## src/rtl/serial_addsub_ctrl.sv

```systemverilog
// Bit-serial adder/subtractor controller.
// Operands pass LSB first through one NAND-gate full-adder cell, one bit per
// clock. Subtraction adds the inverted op_b with the carry preset to 1.
// Optional feature macro: SERIAL_ADDSUB_OVF_EN adds a registered signed-overflow
// output 'ovf'.
module serial_addsub_ctrl #(
  parameter int unsigned WIDTH = 8
) (
  input  logic             clk,
  input  logic             rst_n,
  input  logic             start,
  input  logic             sub,
  input  logic [WIDTH-1:0] op_a,
  input  logic [WIDTH-1:0] op_b,
  output logic             busy,
  output logic             done,
  output logic [WIDTH-1:0] result,
  output logic             cout
`ifdef SERIAL_ADDSUB_OVF_EN
  ,
  output logic             ovf
`endif
);

  localparam int unsigned    CntW    = $clog2(WIDTH) + 1;
  localparam logic [CntW-1:0] LastBit = CntW'(WIDTH - 1);

  typedef enum logic [1:0] {StIdle, StRun, StDone} state_e;

  state_e            state_q;
  logic [WIDTH-1:0]  a_sh_q;
  logic [WIDTH-1:0]  b_sh_q;
  logic              carry_q;
  logic [CntW-1:0]   cnt_q;
  logic              fa_sum;
  logic              fa_cout;

  // The only arithmetic in the block: one bit slice per clock.
  nand_full_adder u_fa (
    .a    (a_sh_q[0]),
    .b    (b_sh_q[0]),
    .cin  (carry_q),
    .sum  (fa_sum),
    .cout (fa_cout)
  );

  // Controller FSM with datapath registers and registered outputs.
  always_ff @(posedge clk or negedge rst_n) begin
    if (!rst_n) begin
      state_q <= StIdle;
      a_sh_q  <= '0;
      b_sh_q  <= '0;
      carry_q <= 1'b0;
      cnt_q   <= '0;
      busy    <= 1'b0;
      done    <= 1'b0;
      result  <= '0;
      cout    <= 1'b0;
`ifdef SERIAL_ADDSUB_OVF_EN
      ovf     <= 1'b0;
`endif
    end else begin
      unique case (state_q)
        StIdle: begin
          done <= 1'b0;
          if (start) begin
            state_q <= StRun;
            busy    <= 1'b1;
            a_sh_q  <= op_a;
            // Two's complement subtract: a + ~b + 1
            b_sh_q  <= op_b ^ {WIDTH{sub}};
            carry_q <= sub;
            cnt_q   <= '0;
          end
        end
        StRun: begin
          a_sh_q  <= {1'b0, a_sh_q[WIDTH-1:1]};
          b_sh_q  <= {1'b0, b_sh_q[WIDTH-1:1]};
          // Result fills from the top; after WIDTH shifts bit 0 is the LSB sum.
          result  <= {fa_sum, result[WIDTH-1:1]};
          carry_q <= fa_cout;
          cnt_q   <= cnt_q + CntW'(1);
          if (cnt_q == LastBit) begin
            state_q <= StDone;
            busy    <= 1'b0;
            done    <= 1'b1;
            cout    <= fa_cout;
`ifdef SERIAL_ADDSUB_OVF_EN
            // carry_q here is the carry into the MSB slice.
            ovf     <= carry_q ^ fa_cout;
`endif
          end
        end
        StDone: begin
          state_q <= StIdle;
          done    <= 1'b0;
        end
        default: begin
          state_q <= StIdle;
          busy    <= 1'b0;
          done    <= 1'b0;
        end
      endcase
    end
  end

endmodule

// 1-bit full adder built from nine 2-input NAND gates.
module nand_full_adder (
  input  logic a,
  input  logic b,
  input  logic cin,
  output logic sum,
  output logic cout
);

  logic n1, n2, n3, n4, n5, n6, n7;

  assign n1   = ~(a & b);
  assign n2   = ~(a & n1);
  assign n3   = ~(b & n1);
  assign n4   = ~(n2 & n3);   // a ^ b
  assign n5   = ~(n4 & cin);
  assign n6   = ~(n4 & n5);
  assign n7   = ~(cin & n5);
  assign sum  = ~(n6 & n7);
  assign cout = ~(n1 & n5);

endmodule

```

## config.mk

```make
export PLATFORM = ihp-sg13g2
export DESIGN_NAME = serial_addsub_ctrl
export DESIGN_NICKNAME = d
export VERILOG_FILES = /design/src/rtl/serial_addsub_ctrl.sv
export SDC_FILE = /design/constraint.sdc
export NUM_CORES = 1
export LEC_CHECK = 0
export ABC_CLOCK_PERIOD_IN_PS = 2500
export CAP_MARGIN = 20
export CELL_PAD_IN_SITES_DETAIL_PLACEMENT = 1
export CELL_PAD_IN_SITES_GLOBAL_PLACEMENT = 1
export CORE_MARGIN = 25
export CORE_UTILIZATION = 54
export DETAILED_ROUTE_END_ITERATION = 10
export DONT_BUFFER_PORTS = 1
export HOLD_SLACK_MARGIN = 0.08
export PLACE_DENSITY = 0.88
export SLEW_MARGIN = 20
export SYNTH_ARGS = -nofsm -noshare
export SYNTH_HDL_FRONTEND = slang
export SYNTH_SLANG_ARGS = --single-unit
```

## constraint.sdc

```tcl
create_clock -name clk -period 2.5 [get_ports clk]
set_clock_uncertainty 0.2 [all_clocks]
set_input_delay 0.125 -clock clk [delete_from_list [all_inputs] [get_ports clk]]
set_output_delay 0.125 -clock clk [all_outputs]
set_load 0.02 [all_outputs]
```

* After elaboration in Yosys (flattened, before gate mapping) *
Index checks and enable logic that the tools add are counted.

word-level totals
  register bits = 34
  logic and storage cells = 57
  output and inout bits = 11
  input port bits = 20

operators by class
  bitwise operators = 20
  multiplexer cells = 16
  add/sub/neg operators = 1
  equal/unequal tests = 5
  reduce and logical (&&, ||, !) cells = 6

operators with widths
  cell                                                             number
  8-bit one-hot mux with 2 select lines                            2
  8-bit two-way mux                                                2
  1-bit NOT                                                        10
  1-bit bitwise AND                                                9
  4-bit one-hot mux with 2 select lines                            1
  8-bit bitwise XOR                                                1
  2-bit AND reduction                                              3
  1-bit two-way mux                                                5
  4-bit by 1-bit adder with 4-bit output, second input constant    1
  4-bit by 3-bit == test with 1-bit output, second input constant  1
  2-bit two-way mux                                                2
  4-bit two-way mux                                                1
  2-bit inequality test, second input constant                     2
  2-bit one-hot mux with 2 select lines                            1
  1-bit one-hot mux with 3 select lines                            1
  3-bit AND reduction                                              1
  2-bit by 1-bit == test with 1-bit output, second input constant  1
  2-bit == test, second input constant                             1
  2-bit zero test                                                  1
  1-bit one-hot mux with 2 select lines                            1
  2-bit nonzero test                                               1

* Longest topological paths before layout *
Gate-level depths: netlist of run 1.

  word-level depth = 12
  gate-level depth with buffers = 5
  depth with buffers taken out = 3

* Cells and area by module *
A second synthesis of run 1 with hierarchy kept.

second synthesis, totals
  cells, all modules = 156
  area, all modules = 3,016.6 sq um

modules (own cells, without submodules)
  module              cells each  seq. area each (sq um)  area an instance (sq um)  instances
  serial_addsub_ctrl  151         1,665.6                 2,963.9                   1
  nand_full_adder     5           0.0                     52.6                      1

* Worst setup path before layout of run 1 *
No wires, ideal clock.

  kind = register to register
  start = register state_q[1]
  end = register carry_q
  buffers on the path = 2
  clock period less this slack = 1.004 ns
  arrival = 0.682 ns
  setup time = 0.122 ns
  path slack = 1.496 ns
  data required time = 2.178 ns
  stages on the path, launching flop included = 6
  cell sequence = dfrbpq_1 buf_4 nand2b_1 buf_4 mux2_1 mux2_1

between the ends
  longest elaborated chain between the ends = 3
  elaborated cells between the ends (all ways) = 6
  those cells by class = eq/ne (2); mux (1); reduce/logical (3)

ends and longest elaborated chain
  what                                                                          line  source
  start, declared                                                               30    state_e state_q;
  start signal, assigned                                                        50    state_q <= StIdle;
  start signal, assigned                                                        67    state_q <= StRun;
  start signal, assigned                                                        84    state_q <= StDone;
  2-bit by 1-bit == test with 1-bit output or 2-bit zero test (tied branches)   63    unique case (state_q)
  2-bit nonzero test (no source line) or 2-bit inequality test (tied branches)  -
  2-bit AND reduction (no source line)                                          -
  end signal, assigned                                                          72    carry_q <= sub;
  end signal, assigned                                                          81    carry_q <= fa_cout;
  end, declared                                                                 33    logic carry_q;

Parallel ways exist; a longest one is shown, timed or not.
A chain may end at the register's enable or synchronous reset.

* Worst setup path in the final report of run 1 *
  start = input op_b[5]
  end = register b_sh_q[5]

between the ends
  longest elaborated chain between the ends = 3

ends and longest elaborated chain
  what                                   line  source
  start, declared                        14    input logic [WIDTH-1:0] op_b,
  8-bit bitwise XOR                      71    b_sh_q <= op_b ^ {WIDTH{sub}};
  8-bit two-way mux                      66    if (start) begin
  8-bit one-hot mux with 2 select lines  63
  end signal, assigned                   71
  end signal, assigned                   78    b_sh_q <= {1'b0, b_sh_q[WIDTH-1:1]};
  end, declared                          32    logic [WIDTH-1:0] b_sh_q;

Every way passes these cells. The select of a mux whose other input is x is not followed.

==> results of run 1 <==
logic make-up (layout without fill, tap and decap cells):
logic type	after synthesis	in the layout
muxes	26	26
xor gates and xnor gates	10	10
DFF	34	34
and+or+nand+nor	27	27
buffers and inverters	21	71
AOI/OAI and AO/OA	32	32
per-stage QoR:
stage | cell area, µm² | std cells | power (W) | hold slack, ns | utilization
after floorplan | 3030 | 150 | 0.00160 | 0.0220 | -
after global placement | 2980 | 149 | 0.00166 | 0.0392 | 0.559
after detailed placement | 2980 | 149 | 0.00171 | 0.0409 | 0.559
after CTS | 3650 | 195 | 0.00208 | 0.108 | 0.684
after global routing | 3690 | 200 | 0.00228 | 0.144 | 0.691
final | 3690 | 200 | 0.00217 | 0.133 | 0.691
sequential cells by signal, summed over array words and instances (netlist names):
| register | flops |
|---|---|
| state_q | 2 |
| a_sh_q | 8 |
| busy | 1 |
| carry_q | 1 |
| b_sh_q | 8 |
| cout | 1 |
| cnt_q | 4 |
| result | 8 |
| done | 1 |
power by group through the flow:
stage	Sequential (W)	Combinational [W]	Clock, W
after floorplan	0.00120	0.000403	0
after global placement	0.00124	0.000421	0
after detailed placement	0.00125	0.000461	0
after CTS	0.00125	0.000561	0.000275
after global routing	0.00128	0.000680	0.000321
final	0.00126	0.000627	0.000286
worst max-delay path by stage:
stage,start,endpoint,depth (start not counted)
2_1_floorplan,state_q[1],carry_q,5
3_3_place_gp,state_q[0],result[6],4
3_5_place_dp,state_q[0],result[6],4
4_1_cts,op_b[6],b_sh_q[6],5
5_1_grt,op_b[5],b_sh_q[5],5
6_report,op_b[5],b_sh_q[5],5
final cells by class:
type | count | area [µm²] | area share
multi-input cells | 95 | 1200 | 0.324
inverters | 13 | 70.8 | 0.0192
clock inverters | 6 | 32.7 | 0.00885
flip-flops and latches | 34 | 1670 | 0.451
repair buffers | 43 | 593 | 0.161
clock buffers | 9 | 131 | 0.0354
layer usage:
layer / global-route usage / wire length, µm / vias to the layer above
Metal1: - / - / 643
Metal4: 0.00178 / 934 / 0
Metal5: 0 / 0 / -
Metal3: 0.0906 / 3050 / 102
Metal2: 0.205 / 4440 / 763
layout by cell type (no fill, tap or decap), types with 2 or more instances in the layout:
cell type,instances
or2_1,2
dfrbpq_1,34
inv_1,19
mux2_1,26
buf_4,9
a22oi_1,6
dlygate4sd3_1,31
nand2b_1,7
or3_1,3
nand3_1,2
nor2_1,2
a221oi_1,3
buf_1,12
a21oi_1,3
xnor2_1,4
xor2_1,6
nand2_1,5
o21ai_1,20
worst register-to-register path: stages (launching register included):
cell           delay, ns
dfrbpq_1            0.27
nand2b_2            0.16
buf_1               0.24
o21ai_1             0.18
a221oi_1            0.09
dlygate4sd3_1       0.46
==> flow_summary.yaml, run 1 <==
power_and_ir_drop:
  internal_power_w: 0.00154
  power_density_nw_per_um2: 588
  pwr-share-clk: 0.132
  leakagePower_nw: 110
  p_sw_w: 0.000629
  p_sw_frac: 0.290
  seq_power_share: 0.579
  peakVddDrop_v: 0.00730
  combPwrFrac: 0.289
global_routing:
  grt_overflow: 0
  grt_use_total: 0.0707
  antenna_found_initial: 0
  grt_pass1_wl_mm: 11.6
  grt_pass1_vias: 1450
  grt_start_max_net_pins: 35
detailed_routing:
  drc: 0
  drt_iter0_drc: 166
  wire_per_inst_um: 42.1
  viasPerCell: 7.54
  drtPass1Iterations: 4
  dr_total_vias: 1508
  routed_wl_mm: 8.42
  ant_nets: 0
worst_setup_path:
  worstRegToRegCells: 5
  worstPathMaxFanout: 1
  r2r_slack_ns: 0.78
  cp_top_family: "buffers and inverters"
  required_ns: 2.40
  end_kind: "flop"
  critical_path_class: "in -> reg"
  slowest_stage: "dlygate4sd3_1"
  timing.rr.start: "state_q[0]"
  cp_common_cell: "dlygate4sd3_1"
  cp_slowest_stage_delay_ns: 0.46
  timing.rr.end: "b_sh_q[5]"
  cp.arrival_ns: 1.69
  crit_chain: "dlygate4sd3_1 -> xnor2_1 -> dlygate4sd3_1 -> a221oi_1 -> dlygate4sd3_1"
  setup.worst_path.start_class: "input port"
  crit_buf_inv: 3
clock_network:
  cts-hold-fix-buffers: 31
  cts_setup_buffers: 0
  numClockSinks: 34
  clk_latency_ns: 0.23
  cts_buffers: 9
  cts_max_level: 3
  clk_path_buf_depth: 2
  cts_tree: "built"
  cts_resized: 0
  cts_root_buf: "buf_4"
  clkSlewWorstSetupHoldPaths_ns: 0.05
placement:
  pre_cts_slack_ns: 1.27
  port_buffers: 0
  dp_hpwl_mm: 4.15
  routabilityCongestion: 0.488
timing:
  drv_fanout: 0
  fin_crit_sh: 0.714
  fin_crit_ns: 1.78
  finalHoldViolations: 0
  finalMaxSlewViolations: 0
  worst_slew_pin_slew_ns: 0.302
  grt_setup_unrepaired: "no"
  fin_setup_tns_ns: 0
  fin_ws_ns: 0.715
  max_freq_ghz: 0.560
  finalSetupViolCount: 0
  slew_headroom: 0.880
run_status:
  status: "completed"
layout:
  drive_above_1_share: 0.0600
  fill_cells: 297
  areaGrowthSynthToFinish_pct: 21.9
  nNetsFinal: 216
  diodes: 0
synthesis:
  synth-xor-area-share: 0.0479
  ys_types: 23
  synth_seq_cells: 34
  synthMuxAreaShare: 0.156
  ys.warnings.count: 1
  synth-compound-area-share: 0.105
  synth_comb_area_leader: "multiplexers"
  synth_nets: 170
  ys_seq_area_frac: 0.550
  netlist_area_um2: 3030
  syn-mean-instance-area_um2: 20.2
  yosys-top-cells-area: "dfrbpq_1, mux2_1, o21ai_1, xor2_1, inv_1"
  yosysTopAreaCell: "dfrbpq_1"
  syn-instance-count: 150
  yosysTopAreaCellShare: 0.550
  synth-simple-area-share: 0.0869
  synth_top_cells_by_count: "dfrbpq_1, mux2_1, o21ai_1"
  yosysMostFrequentCell: "dfrbpq_1"
  synthFlopType: "dfrbpq_1"
floorplanning:
  num_rows: 19
  ios: 31
  taps: 0
  die_h_um: 125
  die_x_um: 125
  coreArea_um2: 5340
  die-area_um2: 15600
  start_util: 0.567
job:
  cap_violations: 0
hold_path:
  min_path_type: "reg -> reg"
  hold_end: "a_sh_q[2]"
  hold_path_startpoint: "a_sh_q[3]"
  whs_path_depth: 1
Note: power is estimated with default switching activity, not from simulation.
==> inputs of run 2 (changes only) <==
--- a/config.mk
+++ b/config.mk
@@ -5,16 +5,17 @@
 export SDC_FILE = /design/constraint.sdc
 export NUM_CORES = 1
 export LEC_CHECK = 0
-export ABC_CLOCK_PERIOD_IN_PS = 2500
+export ABC_AREA = 1
+export ABC_CLOCK_PERIOD_IN_PS = 1400
 export CAP_MARGIN = 20
 export CELL_PAD_IN_SITES_DETAIL_PLACEMENT = 1
 export CELL_PAD_IN_SITES_GLOBAL_PLACEMENT = 1
 export CORE_MARGIN = 25
-export CORE_UTILIZATION = 54
+export CORE_UTILIZATION = 43
 export DETAILED_ROUTE_END_ITERATION = 10
 export DONT_BUFFER_PORTS = 1
 export HOLD_SLACK_MARGIN = 0.08
-export PLACE_DENSITY = 0.88
+export PLACE_DENSITY = 0.78
 export SLEW_MARGIN = 20
 export SYNTH_ARGS = -nofsm -noshare
 export SYNTH_HDL_FRONTEND = slang
==> constraint.sdc (replaced) <==
create_clock -name clk -period 1.4 [get_ports clk]
set_clock_uncertainty 0.2 [all_clocks]
set_input_delay 0.07 -clock clk [delete_from_list [all_inputs] [get_ports clk]]
set_output_delay 0.07 -clock clk [all_outputs]
set_load 0.02 [all_outputs]
==> flow_summary.yaml, run 2 <==
detailed_routing:
  dr_total_vias: 1317
  drt_iter0_drc: 48
  route.metal3.wl_mm: 2.65
  wire_per_inst_um: 27.0
  metal4WireLength_um: 59
  drtPass1Iterations: 4
  ant_nets: 0
  wl_metal2_mm: 3.52
  routed_wl_mm: 6.24
  drc: 0
  viasPerCell: 5.70
clock_network:
  numClockSinks: 34
  clkSlewWorstSetupHoldPaths_ns: 0.04
  cts_resized: 0
  cts_root_buf: "buf_4"
  cts_buffers: 9
  cts_tree: "built"
  clk_latency_ns: 0.23
  clk_path_buf_depth: 2
  cts_setup_buffers: 0
  cts_max_level: 3
synthesis:
  ys_seq_area_frac: 0.548
  syn-instance-count: 191
  yosysMostFrequentCell: "nand2_1"
  ys.warnings.count: 1
  synth_seq_cells: 34
  synthFlopType: "dfrbpq_1"
  synth_top_cells_by_count: "nand2_1, dfrbpq_1, nor2_1"
  synth_nets: 211
  yosysTopAreaCell: "dfrbpq_1"
  yosys-top-cells-area: "dfrbpq_1, nand2_1, nor2_1, nor3_1, xnor2_1"
  yosysTopAreaCellShare: 0.548
  syn-mean-instance-area_um2: 15.9
  netlist_area_um2: 3040
  ys_types: 19
worst_setup_path:
  worstRegToRegCells: 6
  critical_path_class: "reg -> reg"
  setup.worst_path.start_class: "flop"
  required_ns: 1.30
  end_kind: "flop"
  worstPathMaxFanout: 5
  cp.arrival_ns: 1.18
layout:
  diodes: 0
  final_common_cell: "nand2_1"
  areaGrowthSynthToFinish_pct: 16.5
  drive_above_1_share: 0.0866
  final_cell_mix: "nand2_1, dfrbpq_1, inv_1, nor2_1, dlygate4sd3_1"
  nNetsFinal: 247
  largestRegisters: "a_sh_q (8), b_sh_q (8), result (8)"
floorplanning:
  die_h_um: 134
  taps: 0
  num_rows: 21
  die-area_um2: 18000
  die_x_um: 134
  coreArea_um2: 6630
  ios: 31
  start_util: 0.459
hold_path:
  whs_path_depth: 2
  min_path_type: "reg -> reg"
timing:
  grt_setup_unrepaired: "no"
  fin_setup_tns_ns: 0
  finalMaxSlewViolations: 0
  fin_ws_ns: 0.122
  fin_crit_sh: 0.913
  drv_fanout: 1
  slew_headroom: 0.901
  finalHoldViolations: 0
  max_freq_ghz: 0.782
  worst_slew_pin_slew_ns: 0.248
  fin_crit_ns: 1.28
  finalSetupViolCount: 0
run_status:
  violations: "max-fanout violations"
  status: "finished with violations"
placement:
  routabilityCongestion: 0.495
  pre_cts_slack_ns: 0.230
  port_buffers: 0
  dp_hpwl_mm: 4.34
global_routing:
  grt_pass1_vias: 1406
  grt_pass1_wl_mm: 9.73
  grt_start_max_net_pins: 35
  grt_use_total: 0.0506
  grt_overflow: 0
  antenna_found_initial: 0
job:
  cap_violations: 0
power_and_ir_drop:
  peakVddDrop_v: 0.0111
  leakagePower_nw: 191
  power_density_nw_per_um2: 1050
==> run 2: cell types whose count changed in the layout (fill, tap and decap cells not counted), moves of 10 or more <==
cell | before | now
o21ai_1 | 20 | 7
dlygate4sd3_1 | 31 | 21
nor2_1 | 2 | 22
mux2_1 | 26 | 1
nand2_1 | 5 | 44
nor3_1 | 1 | 15
==> run 2: cell type report <==
type	count	area, µm²
Clock buffer	9	131
Timing Repair Buffer	33	468
Fill cell	457	3090
Multi-Input combinational cell	131	1140
Inverter	18	105
Clock inverter	6	32.7
Sequential cell	34	1670
==> run 2: routing by layer <==
metal | vias up | part of all wire | track usage
Metal2 | 598 | 0.56 | 0.132
Metal1 | 705 | - | -
Metal4 | 0 | 0.0095 | 0.00103
Metal3 | 14 | 0.43 | 0.0759
Metal5 | - | 0 | 0
==> run 2: final timing paths <==
| kind | slack (ns) | startpoint | endpoint |
|---|---|---|---|
| max reg2reg | 0.12 | state_q[1] | a_sh_q[7] |
| max | 0.12 | state_q[1] | a_sh_q[7] |
| min in group asynchronous | 0.29 | rst_n | cout |
| min | 0.11 | a_sh_q[7] | a_sh_q[7] |
| min reg2reg | 0.11 | a_sh_q[7] | a_sh_q[7] |
| max in group asynchronous | 0.68 | rst_n | result[1] |
==> run 2: stage by stage <==
step                 util  std cells  total power [W]  hold WS, ns  instance area (µm²)
finish              0.534        231          0.00372        0.107                 3540
global route        0.534        231          0.00395        0.116                 3540
CTS                 0.525        229          0.00373       -0.248                 3480
detailed placement  0.451        194          0.00319      -0.0173                 2990
global placement    0.451        194          0.00309      -0.0160                 2990
floorplan               -        191          0.00297      -0.0330                 3040
==> run 2: where the power goes <==
part | switching, W | total [W] | internal, W
clock network | 0.000242 | 0.000490 | 0.000248
registers | 0.000279 | 0.00224 | 0.00196
logic | 0.000593 | 0.000989 | 0.000397
total | 0.00111 | 0.00372 | 0.00260
==> run 2: worst max-delay path, cell delays in order, from the launching register on <==
cell	delay, ns
dfrbpq_1	0.19
inv_1	0.05
nand2_2	0.09
nor2_2	0.13
nand2_1	0.07
dlygate4sd3_1	0.39
o21ai_1	0.04
==> run 2: logic make-up (layout without fill, tap and decap cells) <==
kind of cell,Yosys count,count (layout),share of synthesized area
mux,1,1,0.00597
flops,34,34,0.548
compound gates,15,15,0.0447
xor+xnor,8,8,0.0382
buf+inv,26,66,0.0776
simple gates,107,107,0.286
==> run 2: repair_timing <==
item                                   4_1_cts  5_1_grt
endpoints found under the hold margin       57       34
hold buffers                                20        2
setup endpoints to repair                    0        0
==> inputs of run 3 (changes only) <==
--- a/config.mk
+++ b/config.mk
@@ -10,7 +10,7 @@
 export CAP_MARGIN = 20
 export CELL_PAD_IN_SITES_DETAIL_PLACEMENT = 1
 export CELL_PAD_IN_SITES_GLOBAL_PLACEMENT = 1
-export CORE_MARGIN = 25
+export CORE_MARGIN = 24
 export CORE_UTILIZATION = 43
 export DETAILED_ROUTE_END_ITERATION = 10
 export DONT_BUFFER_PORTS = 1
==> flow_summary.yaml, run 3 (synthesis gave the netlist of run 2 again) <==
run_status:
  status: "finished with violations"
  violations: "max-fanout violations"
worst_setup_path:
  worstPathMaxFanout: 7
  required_ns: 1.31
  worstRegToRegCells: 6
  end_kind: "flop"
  r2r_slack_ns: 0.08
  timing.rr.end: "carry_q"
  setup.worst_path.start_class: "flop"
  timing.rr.start: "state_q[0]"
  slowest_stage: "dlygate4sd3_1"
  cp.arrival_ns: 1.23
  critical_path_class: "reg -> reg"
  cp_slowest_stage_delay_ns: 0.39
  crit_chain: "inv_2 -> nor2_2 -> nor3_1 -> dlygate4sd3_1 -> a21oi_1 -> nand2_1"
detailed_routing:
  dr_total_vias: 1359
  drt_iter0_drc: 69
  viasPerCell: 5.86
  wire_per_inst_um: 26.4
  routed_wl_mm: 6.12
  drtPass1Iterations: 4
  ant_nets: 0
  drc: 0
placement:
  port_buffers: 0
  dp_hpwl_mm: 4.34
  routabilityCongestion: 0.494
clock_network:
  cts_buffers: 9
  cts_root_buf: "buf_4"
  numClockSinks: 34
  cts_tree: "built"
  clk_path_buf_depth: 2
  clk_latency_ns: 0.23
  clkSlewWorstSetupHoldPaths_ns: 0.04
  cts_max_level: 3
timing:
  finalMaxSlewViolations: 0
  finalSetupViolCount: 0
  max_freq_ghz: 0.757
  fin_setup_tns_ns: 0
  drv_fanout: 1
  finalHoldViolations: 0
  grt_setup_unrepaired: "no"
  fin_crit_sh: 0.944
  slew_headroom: 0.914
  fin_crit_ns: 1.32
  worst_slew_pin_slew_ns: 0.217
power_and_ir_drop:
  internal_power_w: 0.00262
  seq_power_share: 0.599
  pwr-share-clk: 0.134
  p_sw_frac: 0.299
  leakagePower_nw: 196
  p_sw_w: 0.00111
  power_density_nw_per_um2: 1050
  peakVddDrop_v: 0.00949
  p_total_w: 0.00373
  combPwrFrac: 0.267
hold_path:
  hold_path_startpoint: "b_sh_q[2]"
  whs_path_depth: 2
  hold_end: "b_sh_q[2]"
  min_path_type: "reg -> reg"
layout:
  diodes: 0
  final_cell_mix: "nand2_1, dfrbpq_1, inv_1, nor2_1, dlygate4sd3_1"
  largestRegisters: "a_sh_q (8), b_sh_q (8), result (8)"
  areaGrowthSynthToFinish_pct: 17.1
  nNetsFinal: 248
  final_common_cell: "nand2_1"
  drive_above_1_share: 0.0948
global_routing:
  grt_start_max_net_pins: 35
  grt_pass1_wl_mm: 9.66
  grt_pass1_vias: 1412
  grt_use_total: 0.0508
  antenna_found_initial: 0
  grt_overflow: 0
floorplanning:
  die_x_um: 132
  num_rows: 21
  coreArea_um2: 6670
  start_util: 0.456
  die-area_um2: 17400
  die_h_um: 132
  taps: 0
  ios: 31
job:
  cap_violations: 0
## run 3: changes by cell type in the layout (fill, tap and decap cells not counted)
| cell | previous run | this run |
|---|---|---|
| buf_1 | 11 | 9 |
| buf_2 | 0 | 2 |
| dlygate4sd2_1 | 0 | 1 |
## run 3: critical path, delay by kind of cell (launching register included)
kind,cells,cell delay [ns]
flops,1,0.23
simple gates,3,0.28
compound gates,1,0.07
buf+inv,2,0.43
## run 3: layout make-up
| class | count | area, µm² |
|---|---|---|
| inverters | 18 | 105 |
| multi-input cells | 131 | 1140 |
| flip-flops and latches | 34 | 1670 |
| fillers | 439 | 3110 |
| repair buffers | 34 | 486 |
| clock inverters | 6 | 32.7 |
| clock buffers | 9 | 131 |
## run 3: worst max-delay path by stage
stage,startpoint,to,slack [ns]
6_report,state_q[0],carry_q,0.08
5_1_grt,state_q[0],carry_q,0.006
4_1_cts,sub,carry_q,0.11
3_5_place_dp,state_q[0],a_sh_q[2],0.18
3_3_place_gp,state_q[0],result[6],0.26
2_1_floorplan,state_q[0],result[0],0.46
## run 3: power groups by stage
stage,Clock [W],Combinational (W),Sequential [W]
2_1_floorplan,0,0.000789,0.00218
3_3_place_gp,0,0.000849,0.00225
3_5_place_dp,0,0.000927,0.00226
4_1_cts,0.000509,0.000981,0.00225
5_1_grt,0.000548,0.00113,0.00229
6_report,0.000500,0.000997,0.00223
## run 3: stage by stage
stage	setup slack, ns	util	cell area (µm²)	hold slack, ns	instances
6_report	0.0785	0.534	3560	0.0941	232
5_1_grt	0.00586	0.534	3560	0.113	232
4_1_cts	0.108	0.525	3500	-0.243	230
3_5_place_dp	0.184	0.449	2990	-0.0226	194
3_3_place_gp	0.258	0.449	2990	-0.0210	194
2_1_floorplan	0.459	-	3040	-0.0330	191
## run 3: repair_timing
item	in CTS	in global routing
hold endpoints to repair	57	34
endpoints found under the setup margin	0	1
setup buffers	0	0
resized for setup	0	1
hold buffers	21	2
## run 3: metal layers
metal   wire [µm]  track usage
Metal4         75            0
Metal2       3440        0.137
Metal5          0            0
Metal3       2600       0.0742
